==> src/rtl/apb_uart_pkg.sv <==
// Shared constants for the APB UART: register offsets, CTRL/STATUS bit positions
// and the TX/RX frame state encodings.
package apb_uart_pkg;

  localparam logic [2:0] OFF_DATA   = 3'd0;
  localparam logic [2:0] OFF_STATUS = 3'd1;
  localparam logic [2:0] OFF_CTRL   = 3'd2;
  localparam logic [2:0] OFF_BAUD   = 3'd3;

  localparam int unsigned ST_TX_EMPTY  = 0;
  localparam int unsigned ST_TX_FULL   = 1;
  localparam int unsigned ST_RX_EMPTY  = 2;
  localparam int unsigned ST_RX_FULL   = 3;
  localparam int unsigned ST_TX_BUSY   = 4;
  localparam int unsigned ST_TX_OVF    = 5;
  localparam int unsigned ST_RX_OVR    = 6;
  localparam int unsigned ST_FRAME_ERR = 7;
  localparam int unsigned ST_PAR_ERR   = 8;

  localparam int unsigned CT_TX_EN   = 0;
  localparam int unsigned CT_RX_EN   = 1;
  localparam int unsigned CT_LOOP    = 2;
  localparam int unsigned CT_PAR_EN  = 3;
  localparam int unsigned CT_PAR_ODD = 4;
  localparam int unsigned CT_STOP2   = 5;
  localparam int unsigned CT_TX_IE   = 6;
  localparam int unsigned CT_RX_IE   = 7;
  localparam int unsigned CT_ERR_IE  = 8;

  typedef enum logic [2:0] {
    TX_IDLE, TX_START, TX_DATA, TX_PARITY, TX_STOP
  } tx_state_e;

  typedef enum logic [2:0] {
    RX_IDLE, RX_START, RX_DATA, RX_PARITY, RX_STOP
  } rx_state_e;

endpackage

==> src/rtl/uart_sync_fifo.sv <==
// Single-clock FIFO with extra-MSB pointers; a push on a full FIFO is accepted
// only when a pop happens in the same cycle.
module uart_sync_fifo #(
  parameter int unsigned WIDTH = 8,
  parameter int unsigned DEPTH = 16
) (
  input  logic             clk_i,
  input  logic             rst_i,
  input  logic             push_i,
  input  logic             pop_i,
  input  logic [WIDTH-1:0] wdata_i,
  output logic [WIDTH-1:0] rdata_o,
  output logic             empty_o,
  output logic             full_o
);

  localparam int unsigned AW = $clog2(DEPTH);

  logic [AW:0]      wptr_q, rptr_q;
  logic [WIDTH-1:0] mem_q [DEPTH];
  logic             do_push, do_pop;

  assign empty_o = (wptr_q == rptr_q);
  assign full_o  = (wptr_q[AW] != rptr_q[AW]) && (wptr_q[AW-1:0] == rptr_q[AW-1:0]);
  assign do_pop  = pop_i && !empty_o;
  assign do_push = push_i && (!full_o || do_pop);
  assign rdata_o = mem_q[rptr_q[AW-1:0]];

  always_ff @(posedge clk_i or posedge rst_i) begin
    if (rst_i) begin
      wptr_q <= '0;
      rptr_q <= '0;
    end else begin
      if (do_push) wptr_q <= wptr_q + 1'b1;
      if (do_pop)  rptr_q <= rptr_q + 1'b1;
    end
  end

  always_ff @(posedge clk_i) begin
    if (do_push) mem_q[wptr_q[AW-1:0]] <= wdata_i;
  end

endmodule

==> src/rtl/apb_uart_fifo.sv <==
// APB UART with TX/RX FIFOs, 16x oversampled receiver, loopback and error flags.
// Define UART_PARITY_EN to make CTRL[4:3] writable and enable parity framing.
module apb_uart_fifo
  import apb_uart_pkg::*;
#(
  parameter int unsigned PADDR_W    = 32,
  parameter int unsigned PDATA_W    = 32,
  parameter int unsigned FIFO_DEPTH = 16,
  parameter int unsigned DIV_W      = 16
) (
  input  logic               PCLK,
  input  logic               PRESET,
  input  logic               PSEL,
  input  logic               PENABLE,
  input  logic               PWRITE,
  input  logic [PADDR_W-1:0] PADDR,
  input  logic [PDATA_W-1:0] PWDATA,
  output logic [PDATA_W-1:0] PRDATA,
  output logic               PREADY,
  output logic               PSLVERR,
  input  logic               rxd,
  output logic               txd,
  output logic               irq
);

`ifdef UART_PARITY_EN
  localparam logic [8:0] CTRL_WMASK = 9'h1FF;
`else
  localparam logic [8:0] CTRL_WMASK = 9'h1E7;
`endif

  logic             access, rd_en, wr_en, unmapped;
  logic [2:0]       offset;
  logic             wr_data, wr_status, wr_ctrl, wr_baud, rx_pop;
  logic [8:0]       ctrl_q;
  logic [DIV_W-1:0] div_q, baud_cnt_q, baud_cnt_d;
  logic             baud_tick;
  logic [3:0]       flags_q, flags_d, flags_clr;
  logic [8:0]       status;
  logic             unused_bits;

  assign access    = PSEL & PENABLE;
  assign wr_en     = access & PWRITE;
  assign rd_en     = access & ~PWRITE;
  assign unmapped  = PADDR[4];
  assign offset    = PADDR[4:2];
  assign wr_data   = wr_en & (offset == OFF_DATA);
  assign wr_status = wr_en & (offset == OFF_STATUS);
  assign wr_ctrl   = wr_en & (offset == OFF_CTRL);
  assign wr_baud   = wr_en & (offset == OFF_BAUD);
  assign rx_pop    = rd_en & (offset == OFF_DATA);
  assign PREADY    = 1'b1;
  assign PSLVERR   = access & unmapped;
  assign unused_bits = ^{PADDR[PADDR_W-1:5], PADDR[1:0], PWDATA[PDATA_W-1:9]};

  // FIFOs
  logic       tx_pop, tx_empty, tx_full, rx_push, rx_empty, rx_full;
  logic [7:0] tx_rdata, rx_rdata, rx_sh_q, rx_sh_d;

  uart_sync_fifo #(.WIDTH(8), .DEPTH(FIFO_DEPTH)) u_tx_fifo (
    .clk_i(PCLK), .rst_i(PRESET), .push_i(wr_data), .pop_i(tx_pop),
    .wdata_i(PWDATA[7:0]), .rdata_o(tx_rdata), .empty_o(tx_empty), .full_o(tx_full)
  );

  uart_sync_fifo #(.WIDTH(8), .DEPTH(FIFO_DEPTH)) u_rx_fifo (
    .clk_i(PCLK), .rst_i(PRESET), .push_i(rx_push), .pop_i(rx_pop),
    .wdata_i(rx_sh_d), .rdata_o(rx_rdata), .empty_o(rx_empty), .full_o(rx_full)
  );

  assign baud_tick  = (baud_cnt_q == div_q);
  assign baud_cnt_d = (wr_baud || baud_tick) ? '0 : baud_cnt_q + 1'b1;

  // TX FSM
  tx_state_e  tx_state_q, tx_state_d;
  logic [3:0] tx_tcnt_q, tx_tcnt_d;
  logic [2:0] tx_bidx_q, tx_bidx_d;
  logic [7:0] tx_sh_q, tx_sh_d;
  logic       tx_par_q, tx_par_d, tx_stop2nd_q, tx_stop2nd_d, txd_q, txd_d;
  logic       tx_bit_end, tx_next;

  assign tx_bit_end = baud_tick && (tx_tcnt_q == 4'hF);
  assign tx_next    = ctrl_q[CT_TX_EN] && !tx_empty;

  always_comb begin
    tx_state_d   = tx_state_q;
    tx_tcnt_d    = baud_tick ? tx_tcnt_q + 4'd1 : tx_tcnt_q;
    tx_bidx_d    = tx_bidx_q;
    tx_sh_d      = tx_sh_q;
    tx_par_d     = tx_par_q;
    tx_stop2nd_d = tx_stop2nd_q;
    tx_pop       = 1'b0;
    case (tx_state_q)
      TX_IDLE: begin
        tx_tcnt_d = '0;
        if (tx_next) begin
          tx_pop     = 1'b1;
          tx_sh_d    = tx_rdata;
          tx_par_d   = ^tx_rdata ^ ctrl_q[CT_PAR_ODD];
          tx_state_d = TX_START;
        end
      end
      TX_START: if (tx_bit_end) begin
        tx_bidx_d  = '0;
        tx_state_d = TX_DATA;
      end
      TX_DATA: if (tx_bit_end) begin
        tx_sh_d   = {1'b0, tx_sh_q[7:1]};
        tx_bidx_d = tx_bidx_q + 3'd1;
        if (tx_bidx_q == 3'd7) begin
          tx_stop2nd_d = 1'b0;
          tx_state_d   = ctrl_q[CT_PAR_EN] ? TX_PARITY : TX_STOP;
        end
      end
      TX_PARITY: if (tx_bit_end) begin
        tx_stop2nd_d = 1'b0;
        tx_state_d   = TX_STOP;
      end
      TX_STOP: if (tx_bit_end) begin
        if (ctrl_q[CT_STOP2] && !tx_stop2nd_q) begin
          tx_stop2nd_d = 1'b1;
        end else if (tx_next) begin
          // chain straight into the next start bit; tcnt has just wrapped to 0
          tx_pop     = 1'b1;
          tx_sh_d    = tx_rdata;
          tx_par_d   = ^tx_rdata ^ ctrl_q[CT_PAR_ODD];
          tx_state_d = TX_START;
        end else begin
          tx_state_d = TX_IDLE;
        end
      end
      default: tx_state_d = TX_IDLE;
    endcase
    case (tx_state_q)
      TX_START:  txd_d = 1'b0;
      TX_DATA:   txd_d = tx_sh_q[0];
      TX_PARITY: txd_d = tx_par_q;
      default:   txd_d = 1'b1;
    endcase
  end

  assign txd = ctrl_q[CT_LOOP] | txd_q;

  // RX FSM
  rx_state_e  rx_state_q, rx_state_d;
  logic [1:0] rx_sync_q;
  logic       rx_s, rx_prev_q, rx_perr_q, rx_perr_d, frame_set, par_set;
  logic [3:0] rx_tcnt_q, rx_tcnt_d;
  logic [2:0] rx_bidx_q, rx_bidx_d;
  logic       rx_mid, rx_bit_end;

  assign rx_s       = rx_sync_q[1];
  assign rx_mid     = baud_tick && (rx_tcnt_q == 4'd7);
  assign rx_bit_end = baud_tick && (rx_tcnt_q == 4'hF);

  always_comb begin
    rx_state_d = rx_state_q;
    rx_tcnt_d  = baud_tick ? rx_tcnt_q + 4'd1 : rx_tcnt_q;
    rx_bidx_d  = rx_bidx_q;
    rx_sh_d    = rx_sh_q;
    rx_perr_d  = rx_perr_q;
    rx_push    = 1'b0;
    frame_set  = 1'b0;
    par_set    = 1'b0;
    if (!ctrl_q[CT_RX_EN]) begin
      rx_state_d = RX_IDLE;
    end else begin
      case (rx_state_q)
        RX_IDLE: begin
          rx_tcnt_d = '0;
          if (rx_prev_q && !rx_s) rx_state_d = RX_START;
        end
        RX_START: begin
          if (rx_mid && rx_s) begin
            rx_state_d = RX_IDLE;
          end else if (rx_bit_end) begin
            rx_bidx_d  = '0;
            rx_perr_d  = 1'b0;
            rx_state_d = RX_DATA;
          end
        end
        RX_DATA: begin
          if (rx_mid) rx_sh_d = {rx_s, rx_sh_q[7:1]};
          if (rx_bit_end) begin
            rx_bidx_d = rx_bidx_q + 3'd1;
            if (rx_bidx_q == 3'd7) rx_state_d = ctrl_q[CT_PAR_EN] ? RX_PARITY : RX_STOP;
          end
        end
        RX_PARITY: begin
          if (rx_mid) rx_perr_d = rx_s != (^rx_sh_q ^ ctrl_q[CT_PAR_ODD]);
          if (rx_bit_end) rx_state_d = RX_STOP;
        end
        RX_STOP: if (rx_mid) begin
          rx_push    = 1'b1;
          frame_set  = !rx_s;
          par_set    = rx_perr_q;
          rx_state_d = RX_IDLE;
        end
        default: rx_state_d = RX_IDLE;
      endcase
    end
  end

  // Sticky flags: a set in the same cycle as a W1C wins.
  assign flags_clr = wr_status ? PWDATA[8:5] : '0;
  assign flags_d   = (flags_q & ~flags_clr) |
                     {par_set, frame_set, rx_push & rx_full & ~rx_pop, wr_data & tx_full & ~tx_pop};
  assign status    = {flags_q, tx_state_q != TX_IDLE, rx_full, rx_empty, tx_full, tx_empty};

  assign irq = (ctrl_q[CT_TX_IE] & tx_empty) | (ctrl_q[CT_RX_IE] & ~rx_empty) |
               (ctrl_q[CT_ERR_IE] & |flags_q);

  always_comb begin
    PRDATA = '0;
    if (rd_en && !unmapped) begin
      case (offset)
        OFF_DATA:   if (!rx_empty) PRDATA[7:0] = rx_rdata;
        OFF_STATUS: PRDATA[8:0] = status;
        OFF_CTRL:   PRDATA[8:0] = ctrl_q;
        OFF_BAUD:   PRDATA[DIV_W-1:0] = div_q;
        default:    PRDATA = '0;
      endcase
    end
  end

  always_ff @(posedge PCLK or posedge PRESET) begin
    if (PRESET) begin
      ctrl_q       <= '0;
      div_q        <= '0;
      baud_cnt_q   <= '0;
      flags_q      <= '0;
      tx_state_q   <= TX_IDLE;
      tx_tcnt_q    <= '0;
      tx_bidx_q    <= '0;
      tx_sh_q      <= '0;
      tx_par_q     <= 1'b0;
      tx_stop2nd_q <= 1'b0;
      txd_q        <= 1'b1;
      rx_state_q   <= RX_IDLE;
      rx_sync_q    <= 2'b11;
      rx_prev_q    <= 1'b1;
      rx_tcnt_q    <= '0;
      rx_bidx_q    <= '0;
      rx_sh_q      <= '0;
      rx_perr_q    <= 1'b0;
    end else begin
      if (wr_ctrl) ctrl_q <= PWDATA[8:0] & CTRL_WMASK;
      if (wr_baud) div_q <= PWDATA[DIV_W-1:0];
      baud_cnt_q   <= baud_cnt_d;
      flags_q      <= flags_d;
      tx_state_q   <= tx_state_d;
      tx_tcnt_q    <= tx_tcnt_d;
      tx_bidx_q    <= tx_bidx_d;
      tx_sh_q      <= tx_sh_d;
      tx_par_q     <= tx_par_d;
      tx_stop2nd_q <= tx_stop2nd_d;
      txd_q        <= txd_d;
      rx_state_q   <= rx_state_d;
      rx_sync_q    <= {rx_sync_q[0], ctrl_q[CT_LOOP] ? txd_q : rxd};
      rx_prev_q    <= rx_s;
      rx_tcnt_q    <= rx_tcnt_d;
      rx_bidx_q    <= rx_bidx_d;
      rx_sh_q      <= rx_sh_d;
      rx_perr_q    <= rx_perr_d;
    end
  end

endmodule

==> config.mk <==
export PLATFORM = ihp-sg13g2
export DESIGN_NAME = apb_uart_fifo
export DESIGN_NICKNAME = d
export VERILOG_FILES = /design/src/rtl/apb_uart_pkg.sv /design/src/rtl/uart_sync_fifo.sv /design/src/rtl/apb_uart_fifo.sv
export SDC_FILE = /design/constraint.sdc
export NUM_CORES = 1
export LEC_CHECK = 0
export BUFFER_PORTS_ARGS = -buffer_cell sg13g2_buf_2
export CAP_MARGIN = 20
export CORE_MARGIN = 20
export CORE_UTILIZATION = 55
export DETAILED_ROUTE_END_ITERATION = 8
export GPL_TIMING_DRIVEN = 0
export PLACE_DENSITY = 0.84
export SETUP_SLACK_MARGIN = 0.1
export SYNTH_ARGS = -nofsm -noshare
export SYNTH_HDL_FRONTEND = slang
export SYNTH_SLANG_ARGS = --single-unit
==> constraint.sdc <==
create_clock -name PCLK -period 4.5 [get_ports PCLK]
set_input_delay 0.9 -clock PCLK [delete_from_list [all_inputs] [get_ports PCLK]]
set_output_delay 0.9 -clock PCLK [all_outputs]
set_load 0.005 [all_outputs]
==> impl_metrics.ini, run 1 <==
[outcome]
status = finished, final reports clean

[routing]
drt_iter0_drc = 933
route.metal4.wl_mm = 2.600
avgRoutedWirePerCell_um = 32.08
via_per_inst = 6.395
dr.pass1.iters = 5
drc = 0
drt_wl_total_mm = 62.46
final_antenna_net_count = 0
top_layer = Metal5
dr_total_vias = 12452
wl_metal2_mm = 35.09
wl_metal3_mm = 24.75

[sta]
drv_fanout = 0
fmaxAchievable_mhz = 303.8
finalHoldViolCount = 0
tightest_slew_ns = 0.5000
setup_viol = 0
rsz0062_at_grt = false
drv_slew = 0
fin_crit_sh_pct = 73.15
setup_slack_ns = 1.208
fin_skew_ns = 0.01429
setup_tns_ns = 0
fin_crit_ns = 3.292
slew_headroom_pct = 80.06

[clocking]
cts_buffers = 55
clkTransAtPathRegs_ns = 0.03
cts-hold-fix-buffers = 0
clk_latency_ns = 0.33
htree_levels = 3
clock_path_buffers = 3
cts-root-buf = buf_8
cts_resized = 0
cts_setup_buffers = 0
cts_tree = built
cts_sinks = 362

[yosys]
ys_ff_latch = 362
synthFlopType = dfrbpq_1
netlist_area_sq_um = 32550
synthCells = 1488
ys_types = 36
synth_common_cells = 362 x dfrbpq_1, 177 x nand2_1, 172 x mux2_1
yosysTopAreaCellShare_pct = 54.49
yosysMostFrequentCell = dfrbpq_1
yosysTopAreaCell = dfrbpq_1
yosys_warnings = 1
syn_avg_cell_area_sq_um = 21.87
synth_sequential_area_ratio_pct = 54.49
synthTopCellsByArea = dfrbpq_1 54%, mux2_1 9.6%, mux4_1 8.7%

[worst_setup_path]
worstPathRequired_ns = 3.60
critPathLaunchType = flop
endpoint_kind = output port
slowest_stage = mux4_1
critPathMaxFanout = 8
crit_top_cell = buf_1
arrival_ns = 2.39
slowest_delay_ns = 0.39
path_cells = buf_4 > buf_1 > buf_1 > buf_1 > mux4_1 > mux4_1 > a21oi_1 > nor2_1 > buf_2
crit_type = flop to output port

[grt]
track_usage_pct = 10.03
antenna_found_initial = 0
gr-total-overflow = 0
grt_max_degree = 9
grt_pass1_vias = 12594
grt_pass1_wl_mm = 94.24

[place]
placed_cell_area_sq_um = 35520
routabilityCongestion = 0.4546
dp_hpwl_mm = 46.47
dpl_worst_slack_ns = 1.395
portBuffers = 34

[floorplanning]
core_area_sq_um = 57840
num_rows = 63
die_w_um = 283.3
die_area_sq_um = 80240
die_h_um = 283.3
taps = 0
start_util_pct = 56.27
io_pins = 106

[cells_and_area]
final_area_sq_um = 37960
fin_nets = 2016
drive_gt1_share_pct = 10.12
diodes = 0
syn_to_final_growth_pct = 16.61

[run]
drv_cap = 0

[power_and_ir_drop]
power_per_cell_area_nw_per_um2 = 229.4
leakage_nw = 1515
vdd_drop_max_uv = 3904

[min_path]
hold_path.class = flop to flop
state kept, by name, summed over array words and instances, names as in the netlist, 4 cells and up:
signal / count
baud_cnt_q: 16
ctrl_q: 7
div_q: 16
flags_q: 4
rx_sh_q: 8
rx_tcnt_q: 4
tx_sh_q: 8
tx_tcnt_q: 4
u_rx_fifo.mem_q: 128
u_rx_fifo.rptr_q: 5
u_rx_fifo.wptr_q: 5
u_tx_fifo.mem_q: 128
u_tx_fifo.rptr_q: 5
u_tx_fifo.wptr_q: 5
where the power goes:
part / switching (mW) / internal, mW
Combinational: 0.554 / 0.817
Sequential: 0.0932 / 4.60
Clock: 0.919 / 1.72
Total: 1.57 / 7.14
placed cells by master (no fill, tap or decap), drive strengths merged:
| cell type | Yosys | routed |
|---|---|---|
| or4 | 2 | 2 |
| nor4 | 24 | 24 |
| and3 | 6 | 6 |
| dfrbpq | 362 | 362 |
| nand4 | 10 | 10 |
| xnor2 | 42 | 42 |
| tielo | 1 | 16 |
| a22oi | 30 | 30 |
| nor2b | 21 | 21 |
| nand3b | 10 | 10 |
| nand3 | 24 | 24 |
| a21oi | 26 | 26 |
| o21ai | 156 | 156 |
| or3 | 2 | 2 |
| mux2 | 172 | 172 |
| and4 | 7 | 7 |
| nor2 | 52 | 52 |
| or2 | 4 | 4 |
| buf | 170 | 358 |
| xor2 | 42 | 42 |
| nand2 | 177 | 177 |
| a21o | 4 | 4 |
| nand2b | 7 | 7 |
| tiehi | 1 | 257 |
| mux4 | 74 | 74 |
| and2 | 22 | 22 |
| inv | 27 | 27 |
| nor3 | 13 | 13 |
metrics by stage:
step | power, mW | hold WS [ns] | instances | utilization, %
after floorplan | 5.797 | 0.1836 | 1759 | -
after global placement | 6.012 | 0.1855 | 1793 | 60.21
after detailed placement | 6.079 | 0.1929 | 1889 | 61.41
after CTS | 8.698 | 0.2000 | 1947 | 65.62
after global routing | 8.894 | 0.2057 | 1947 | 65.62
final | 8.706 | 0.2001 | 1947 | 65.62
cell type report:
cell class | count | area (sq um)
fill | 2532 | 19880
sequential | 362 | 17730
multi-input combinational | 927 | 12640
clock buffer | 58 | 2435
buffer | 170 | 2012
tie | 273 | 1981
timing repair buffer | 130 | 1005
inverter | 27 | 147.0
routing by layer:
metal	up-vias	track usage, %
Metal2	5874	26.91
Metal1	6199	-
Metal3	375	14.45
Metal4	4	0.1340
Metal5	-	0
worst max-delay path, delay by kind of cell (launching register included):
| family | cells | cell delay, ns |
|---|---|---|
| compound gates | 1 | 0.09 |
| buf+inv | 5 | 1.11 |
| flops | 1 | 0.17 |
| mux | 2 | 0.64 |
| simple gates | 1 | 0.05 |
logic make-up after synthesis:
group                     Yosys count  synth area share [%]
AOI/OAI and AO/OA                 216                 6.279
xor gates and xnor gates           84                 3.746
buffers and inverters             197                 6.634
DFF                               362                 54.49
muxes                             246                 18.25
other                               2               0.04460
and+or+nand+nor                   381                 10.56
worst paths after layout:
| kind | from | end | slack [ns] | cells after the start |
|---|---|---|---|---|
| max | u_rx_fifo.rptr_q[0]$_DFFE_PP0P_ | PRDATA[5] | 1.21 | 9 |
| min | rx_sync_q[0]$_DFF_PP1_ | rx_sync_q[1]$_DFF_PP1_ | 0.20 | 0 |
| max reg2reg | u_tx_fifo.rptr_q[1]$_DFFE_PP0P_ | u_tx_fifo.mem_q[15][7]$_DFFE_PP_ | 1.90 | 11 |
| min reg2reg | rx_sync_q[0]$_DFF_PP1_ | rx_sync_q[1]$_DFF_PP1_ | 0.20 | 0 |
| max in group asynchronous | PRESET | u_tx_fifo.rptr_q[3]$_DFFE_PP0P_ | 2.72 | 6 |
| min in group asynchronous | PRESET | u_rx_fifo.rptr_q[0]$_DFFE_PP0P_ | 1.00 | 3 |
Note: power is estimated with default switching activity, not from simulation.
==> run 2: changes to the inputs <==
- PLACE_DENSITY: 0.84 -> 0.87
- clock period: 4.5 -> 3 ns (I/O delays scaled with it)
==> impl_metrics.ini, run 2 (synthesis gave the netlist of run 1 again) <==
[outcome]
status = finished, final reports clean

[worst_setup_path]
reg2reg_to = u_rx_fifo.mem_q[9][2]$_DFFE_PP_
reg2regPathDepth = 13
endpoint = PRDATA[6]
worstPathRequired_ns = 2.40
crit_start = u_rx_fifo.rptr_q[0]$_DFFE_PP0P_
endpoint_kind = output port
r2r_setup_slack_ns = 0.49
critPathMaxFanout = 8
critPathLaunchType = flop
crit_type = flop to output port
arrival_ns = 2.14
reg2reg_from = rx_state_q[1]$_DFFE_PP0P_

[floorplanning]
die_h_um = 283.3
io_pins = 106
core_area_sq_um = 57840
num_rows = 63
taps = 0
die_w_um = 283.3
start_util_pct = 56.27
die_area_sq_um = 80240

[power_and_ir_drop]
vdd_drop_max_uv = 5312
leakage_nw = 1538
power_per_cell_area_nw_per_um2 = 344.2

[sta]
drv_slew = 0
fin_crit_sh_pct = 91.43
hold_ws_ns = 0.1944
rsz0062_at_grt = false
setup_viol = 0
tightest_slew_ns = 0.5004
fin_crit_ns = 2.743
finalHoldViolCount = 0
fmaxAchievable_mhz = 364.6
drv_fanout = 0
slew_headroom_pct = 80.04
fin_skew_ns = 0.009899

[routing]
drt_wl_total_mm = 62.26
final_antenna_net_count = 0
drc = 0
avgRoutedWirePerCell_um = 31.99
dr_total_vias = 12518
dr.pass1.iters = 4
via_per_inst = 6.433
drt_iter0_drc = 825

[clocking]
cts-root-buf = buf_8
clkTransAtPathRegs_ns = 0.03
clock_path_buffers = 3
cts_sinks = 362
clk_latency_ns = 0.32
cts_tree = built
cts_buffers = 55
cts_setup_buffers = 0
cts-hold-fix-buffers = 0
htree_levels = 3

[grt]
gr-total-overflow = 0
grt_pass1_wl_mm = 94.25
antenna_found_initial = 0
track_usage_pct = 9.967
grt-busiest-layer = Metal2
grt_use_metal3_pct = 14.47
grt_pass1_vias = 12664
metal4_usage_pct = 0.1286
grt_max_degree = 9
grtUsagemetal2_pct = 26.59

[cells_and_area]
layout_commonest_cell = dfrbpq_1
drive_gt1_share_pct = 10.33
n_fill_cell = 2427
fin_nets = 2015
finish.utilization_pct = 65.62
layout_common_cells = 362 x dfrbpq_1, 257 x tiehi, 181 x buf_1
diodes = 0
syn_to_final_growth_pct = 16.61

[place]
dp_hpwl_mm = 45.74
routabilityCongestion = 0.4580
portBuffers = 34

[run]
drv_cap = 0

[min_path]
hold_path.class = flop to flop
hold_start = rx_sync_q[0]$_DFF_PP1_
run 2: cell count changes in the layout (fill, tap and decap cells not counted):
| cell | before | now |
|---|---|---|
| buf_2 | 46 | 50 |
| buf_1 | 186 | 181 |
run 2: power breakdown:
| group | switching [mW] | total [mW] | internal, mW |
|---|---|---|---|
| sequential | 0.140 | 7.04 | 6.90 |
| combinational | 0.830 | 2.06 | 1.23 |
| clock | 1.39 | 3.97 | 2.58 |
run 2: cell type report:
| class | instances | area [sq um] | share of cell area (%) |
|---|---|---|---|
| tie cells | 273 | 1981 | 5.220 |
| multi-input cells | 927 | 12640 | 33.30 |
| clock buffers | 58 | 2435 | 6.415 |
| flip-flops and latches | 362 | 17730 | 46.72 |
| repair buffers | 129 | 1005 | 2.648 |
| inverters | 27 | 147.0 | 0.3872 |
| plain buffers | 170 | 2012 | 5.301 |
run 2: worst min path at each step:
stage,to,depth (start not counted)
after CTS,rx_sync_q[1]$_DFF_PP1_,0
after floorplan,rx_sync_q[1]$_DFF_PP1_,0
after detailed placement,rx_sync_q[1]$_DFF_PP1_,0
after global routing,rx_sync_q[1]$_DFF_PP1_,0
after global placement,rx_sync_q[1]$_DFF_PP1_,0
final,rx_sync_q[1]$_DFF_PP1_,0
run 2: per-stage QoR:
stage	setup TNS [ns]	instances	total power, mW	area (sq um)	setup slack, ns
final	0	1946	13.06	37960	0.2570
after global routing	0	1946	13.33	37960	0.1204
after CTS	0	1946	13.04	37950	0.2190
after detailed placement	0	1888	9.100	35510	0.2512
after global placement	-28.27	1793	9.011	34820	-0.3169
after floorplan	0	1759	8.695	34520	0.3703
run 2: metal layers:
layer	vias up	wire length, um
Metal5	-	65
Metal4	7	2735
Metal3	419	25130
Metal2	5906	34330
Metal1	6186	-
run 2: worst max-delay path, cell delays in order (launching register included):
cell and delay [ns]:
dfrbpq_1 0.19, buf_4 0.09, buf_2 0.19, buf_1 0.22, buf_2 0.28, mux4_1 0.35, mux4_1 0.25, a21oi_1 0.11
nor2_1 0.05, buf_2 0.09
run 2: repair_timing:
action                                  CTS  global route
gates resized for setup                   3             1
endpoints found under the setup margin    4             2
endpoints found under the hold margin     0             0
==> run 3: changes to the inputs <==
- PLACE_DENSITY: 0.87 -> 0.86
- SYNTH_HIERARCHICAL: unset -> 1
==> impl_metrics.ini, run 3 <==
[routing]
dr_total_vias = 15125
dr.pass1.iters = 5
drc = 0
drt_wl_total_mm = 74.22
drt_iter0_drc = 1204
final_antenna_net_count = 0
avgRoutedWirePerCell_um = 32.51
via_per_inst = 6.625

[clocking]
cts_buffers = 55
cts_tree = built
clock_path_buffers = 3
cts_sinks = 362
htree_levels = 3
clkTransAtPathRegs_ns = 0.03
cts-root-buf = buf_8
clk_latency_ns = 0.33

[cells_and_area]
finish.utilization_pct = 65.73
final_area_sq_um = 40540
n_fill_cell = 2706
fin_nets = 2352
stdcell_count = 2283
layout_common_cells = 362 x dfrbpq_1, 257 x tiehi, 239 x buf_1
multi_input_area_sq_um = 14390
diodes = 0
syn_to_final_growth_pct = 16.59
drive_gt1_share_pct = 9.023
regArea_sq_um = 17730
layout_commonest_cell = dfrbpq_1

[yosys]
ys_types = 36
ys_ff_latch = 362
yosysTopAreaCellShare_pct = 51.00
synthCells = 1781
netlist_area_sq_um = 34770
synth_common_cells = 362 x dfrbpq_1, 222 x o21ai_1, 191 x mux2_1
yosys_warnings = 5
synthTopCellsByArea = dfrbpq_1 51%, mux2_1 10%, mux4_1 7.5%
synthFlopType = dfrbpq_1
syn_avg_cell_area_sq_um = 19.52
synth_sequential_area_ratio_pct = 51.00
yosysMostFrequentCell = dfrbpq_1
yosysTopAreaCell = dfrbpq_1

[worst_setup_path]
arrival_ns = 2.14
endpoint_kind = output port
slowest_stage = mux4_1
critPathMaxFanout = 8
path_cells = buf_8 > buf_4 > buf_2 > buf_2 > mux4_1 > a22oi_1 > nand2_1 > a21oi_1 > nor2_1 > buf_2
critPathLaunchType = flop
crit_type = flop to output port
crit_top_cell = buf_2
worstPathRequired_ns = 2.40
slowest_delay_ns = 0.31

[floorplanning]
core_area_sq_um = 61680
die_area_sq_um = 84940
die_h_um = 291.4
start_util_pct = 56.38
taps = 0
num_rows = 65
die_w_um = 291.4
io_pins = 106

[sta]
setup_slack_ns = 0.2602
drv_fanout = 0
hold_ws_ns = 0.1958
rsz0062_at_grt = false
finalHoldViolCount = 0
drv_slew = 0
fin_crit_sh_pct = 91.33
setup_viol = 0
fin_skew_ns = 0.008840
slew_headroom_pct = 73.41
fin_crit_ns = 2.740
tightest_slew_ns = 0.6667
fmaxAchievable_mhz = 365.0
setup_tns_ns = 0

[place]
dpl_worst_slack_ns = -0.08524
placed_cell_area_sq_um = 38010
routabilityCongestion = 0.4783
portBuffers = 42
dp.cells = 2217
dp_hpwl_mm = 55.86

[grt]
grt_pass1_vias = 15309
antenna_found_initial = 0
gr-total-overflow = 0
track_usage_pct = 11.26
grt_max_degree = 9
grt_pass1_wl_mm = 111.9

[outcome]
status = finished, final reports clean

[min_path]
hold_path.class = flop to flop

[run]
drv_cap = 0

[power_and_ir_drop]
power.total_mw = 13.26
leakage_nw = 1618
power_per_cell_area_nw_per_um2 = 327.1
vdd_drop_max_uv = 5469
==> run 3: final timing paths <==
| check | from | to | slack (ns) | cells after the start |
|---|---|---|---|---|
| min in group asynchronous | PRESET | u_rx_fifo/rptr_q[4]$_DFFE_PP0P_ | 0.54 | 2 |
| worst min-delay path | rx_sync_q[0]$_DFF_PP1_ | rx_sync_q[1]$_DFF_PP1_ | 0.20 | 0 |
| worst max-delay path | u_rx_fifo/rptr_q[0]$_DFFE_PP0P_ | PRDATA[5] | 0.26 | 10 |
| worst max register to register | baud_cnt_q[11]$_DFF_PP0_ | u_tx_fifo/mem_q[7][1]$_DFFE_PP_ | 0.30 | 13 |
| max in group asynchronous | PRESET | baud_cnt_q[2]$_DFF_PP0_ | 1.47 | 6 |
| worst min register to register | rx_sync_q[0]$_DFF_PP1_ | rx_sync_q[1]$_DFF_PP1_ | 0.20 | 0 |
==> run 3: timing repair <==
item,CTS,global route
setup endpoints to repair,24,52
hold buffers,0,0
setup buffers,0,8
cloned,0,0
gates resized for setup,5,6
pin swaps,0,1
==> run 3: logic make-up after synthesis <==
logic type / Yosys count / synth area share, %
other: 4 / 0.08349
AO/OA/AOI/OAI: 362 / 10.21
multiplexers: 259 / 17.42
XOR/XNOR: 79 / 3.298
AND/OR/NAND/NOR: 402 / 10.42
buffers and inverters: 313 / 7.571
flip-flops: 362 / 51.00
==> run 3: area by class of cell <==
cell class	instances	share of cell area [%]
Buffer	191	4.856
Clock buffer	58	6.006
Inverter	122	1.638
Multi-Input combinational cell	1102	35.49
Sequential cell	362	43.74
Tie cell	273	4.887
Timing Repair Buffer	175	3.375
==> run 3: report_power, final <==
group	internal [mW]	switching (mW)	total, mW
clock network	2.58	1.40	3.99
registers	6.88	0.154	7.03
logic	1.29	0.959	2.25
==> run 3: layer usage <==
| metal | share of wire [%] | track usage [%] | vias to the layer above | wire [um] |
|---|---|---|---|---|
| Metal2 | 51 | 28.38 | 7057 | 38030 |
| Metal1 | - | - | 7330 | - |
| Metal5 | 0.17 | 0 | - | 127 |
| Metal3 | 40 | 16.59 | 720 | 30060 |
| Metal4 | 8.1 | 1.483 | 18 | 6008 |
==> run 3: critical path, delay by kind of cell, from the launching register on <==
| kind | cells | cell delay (ns) |
|---|---|---|
| buffers and inverters | 5 | 0.80 |
| muxes | 1 | 0.31 |
| AOI/OAI and AO/OA | 2 | 0.28 |
| and+or+nand+nor | 2 | 0.22 |
| DFF | 1 | 0.20 |
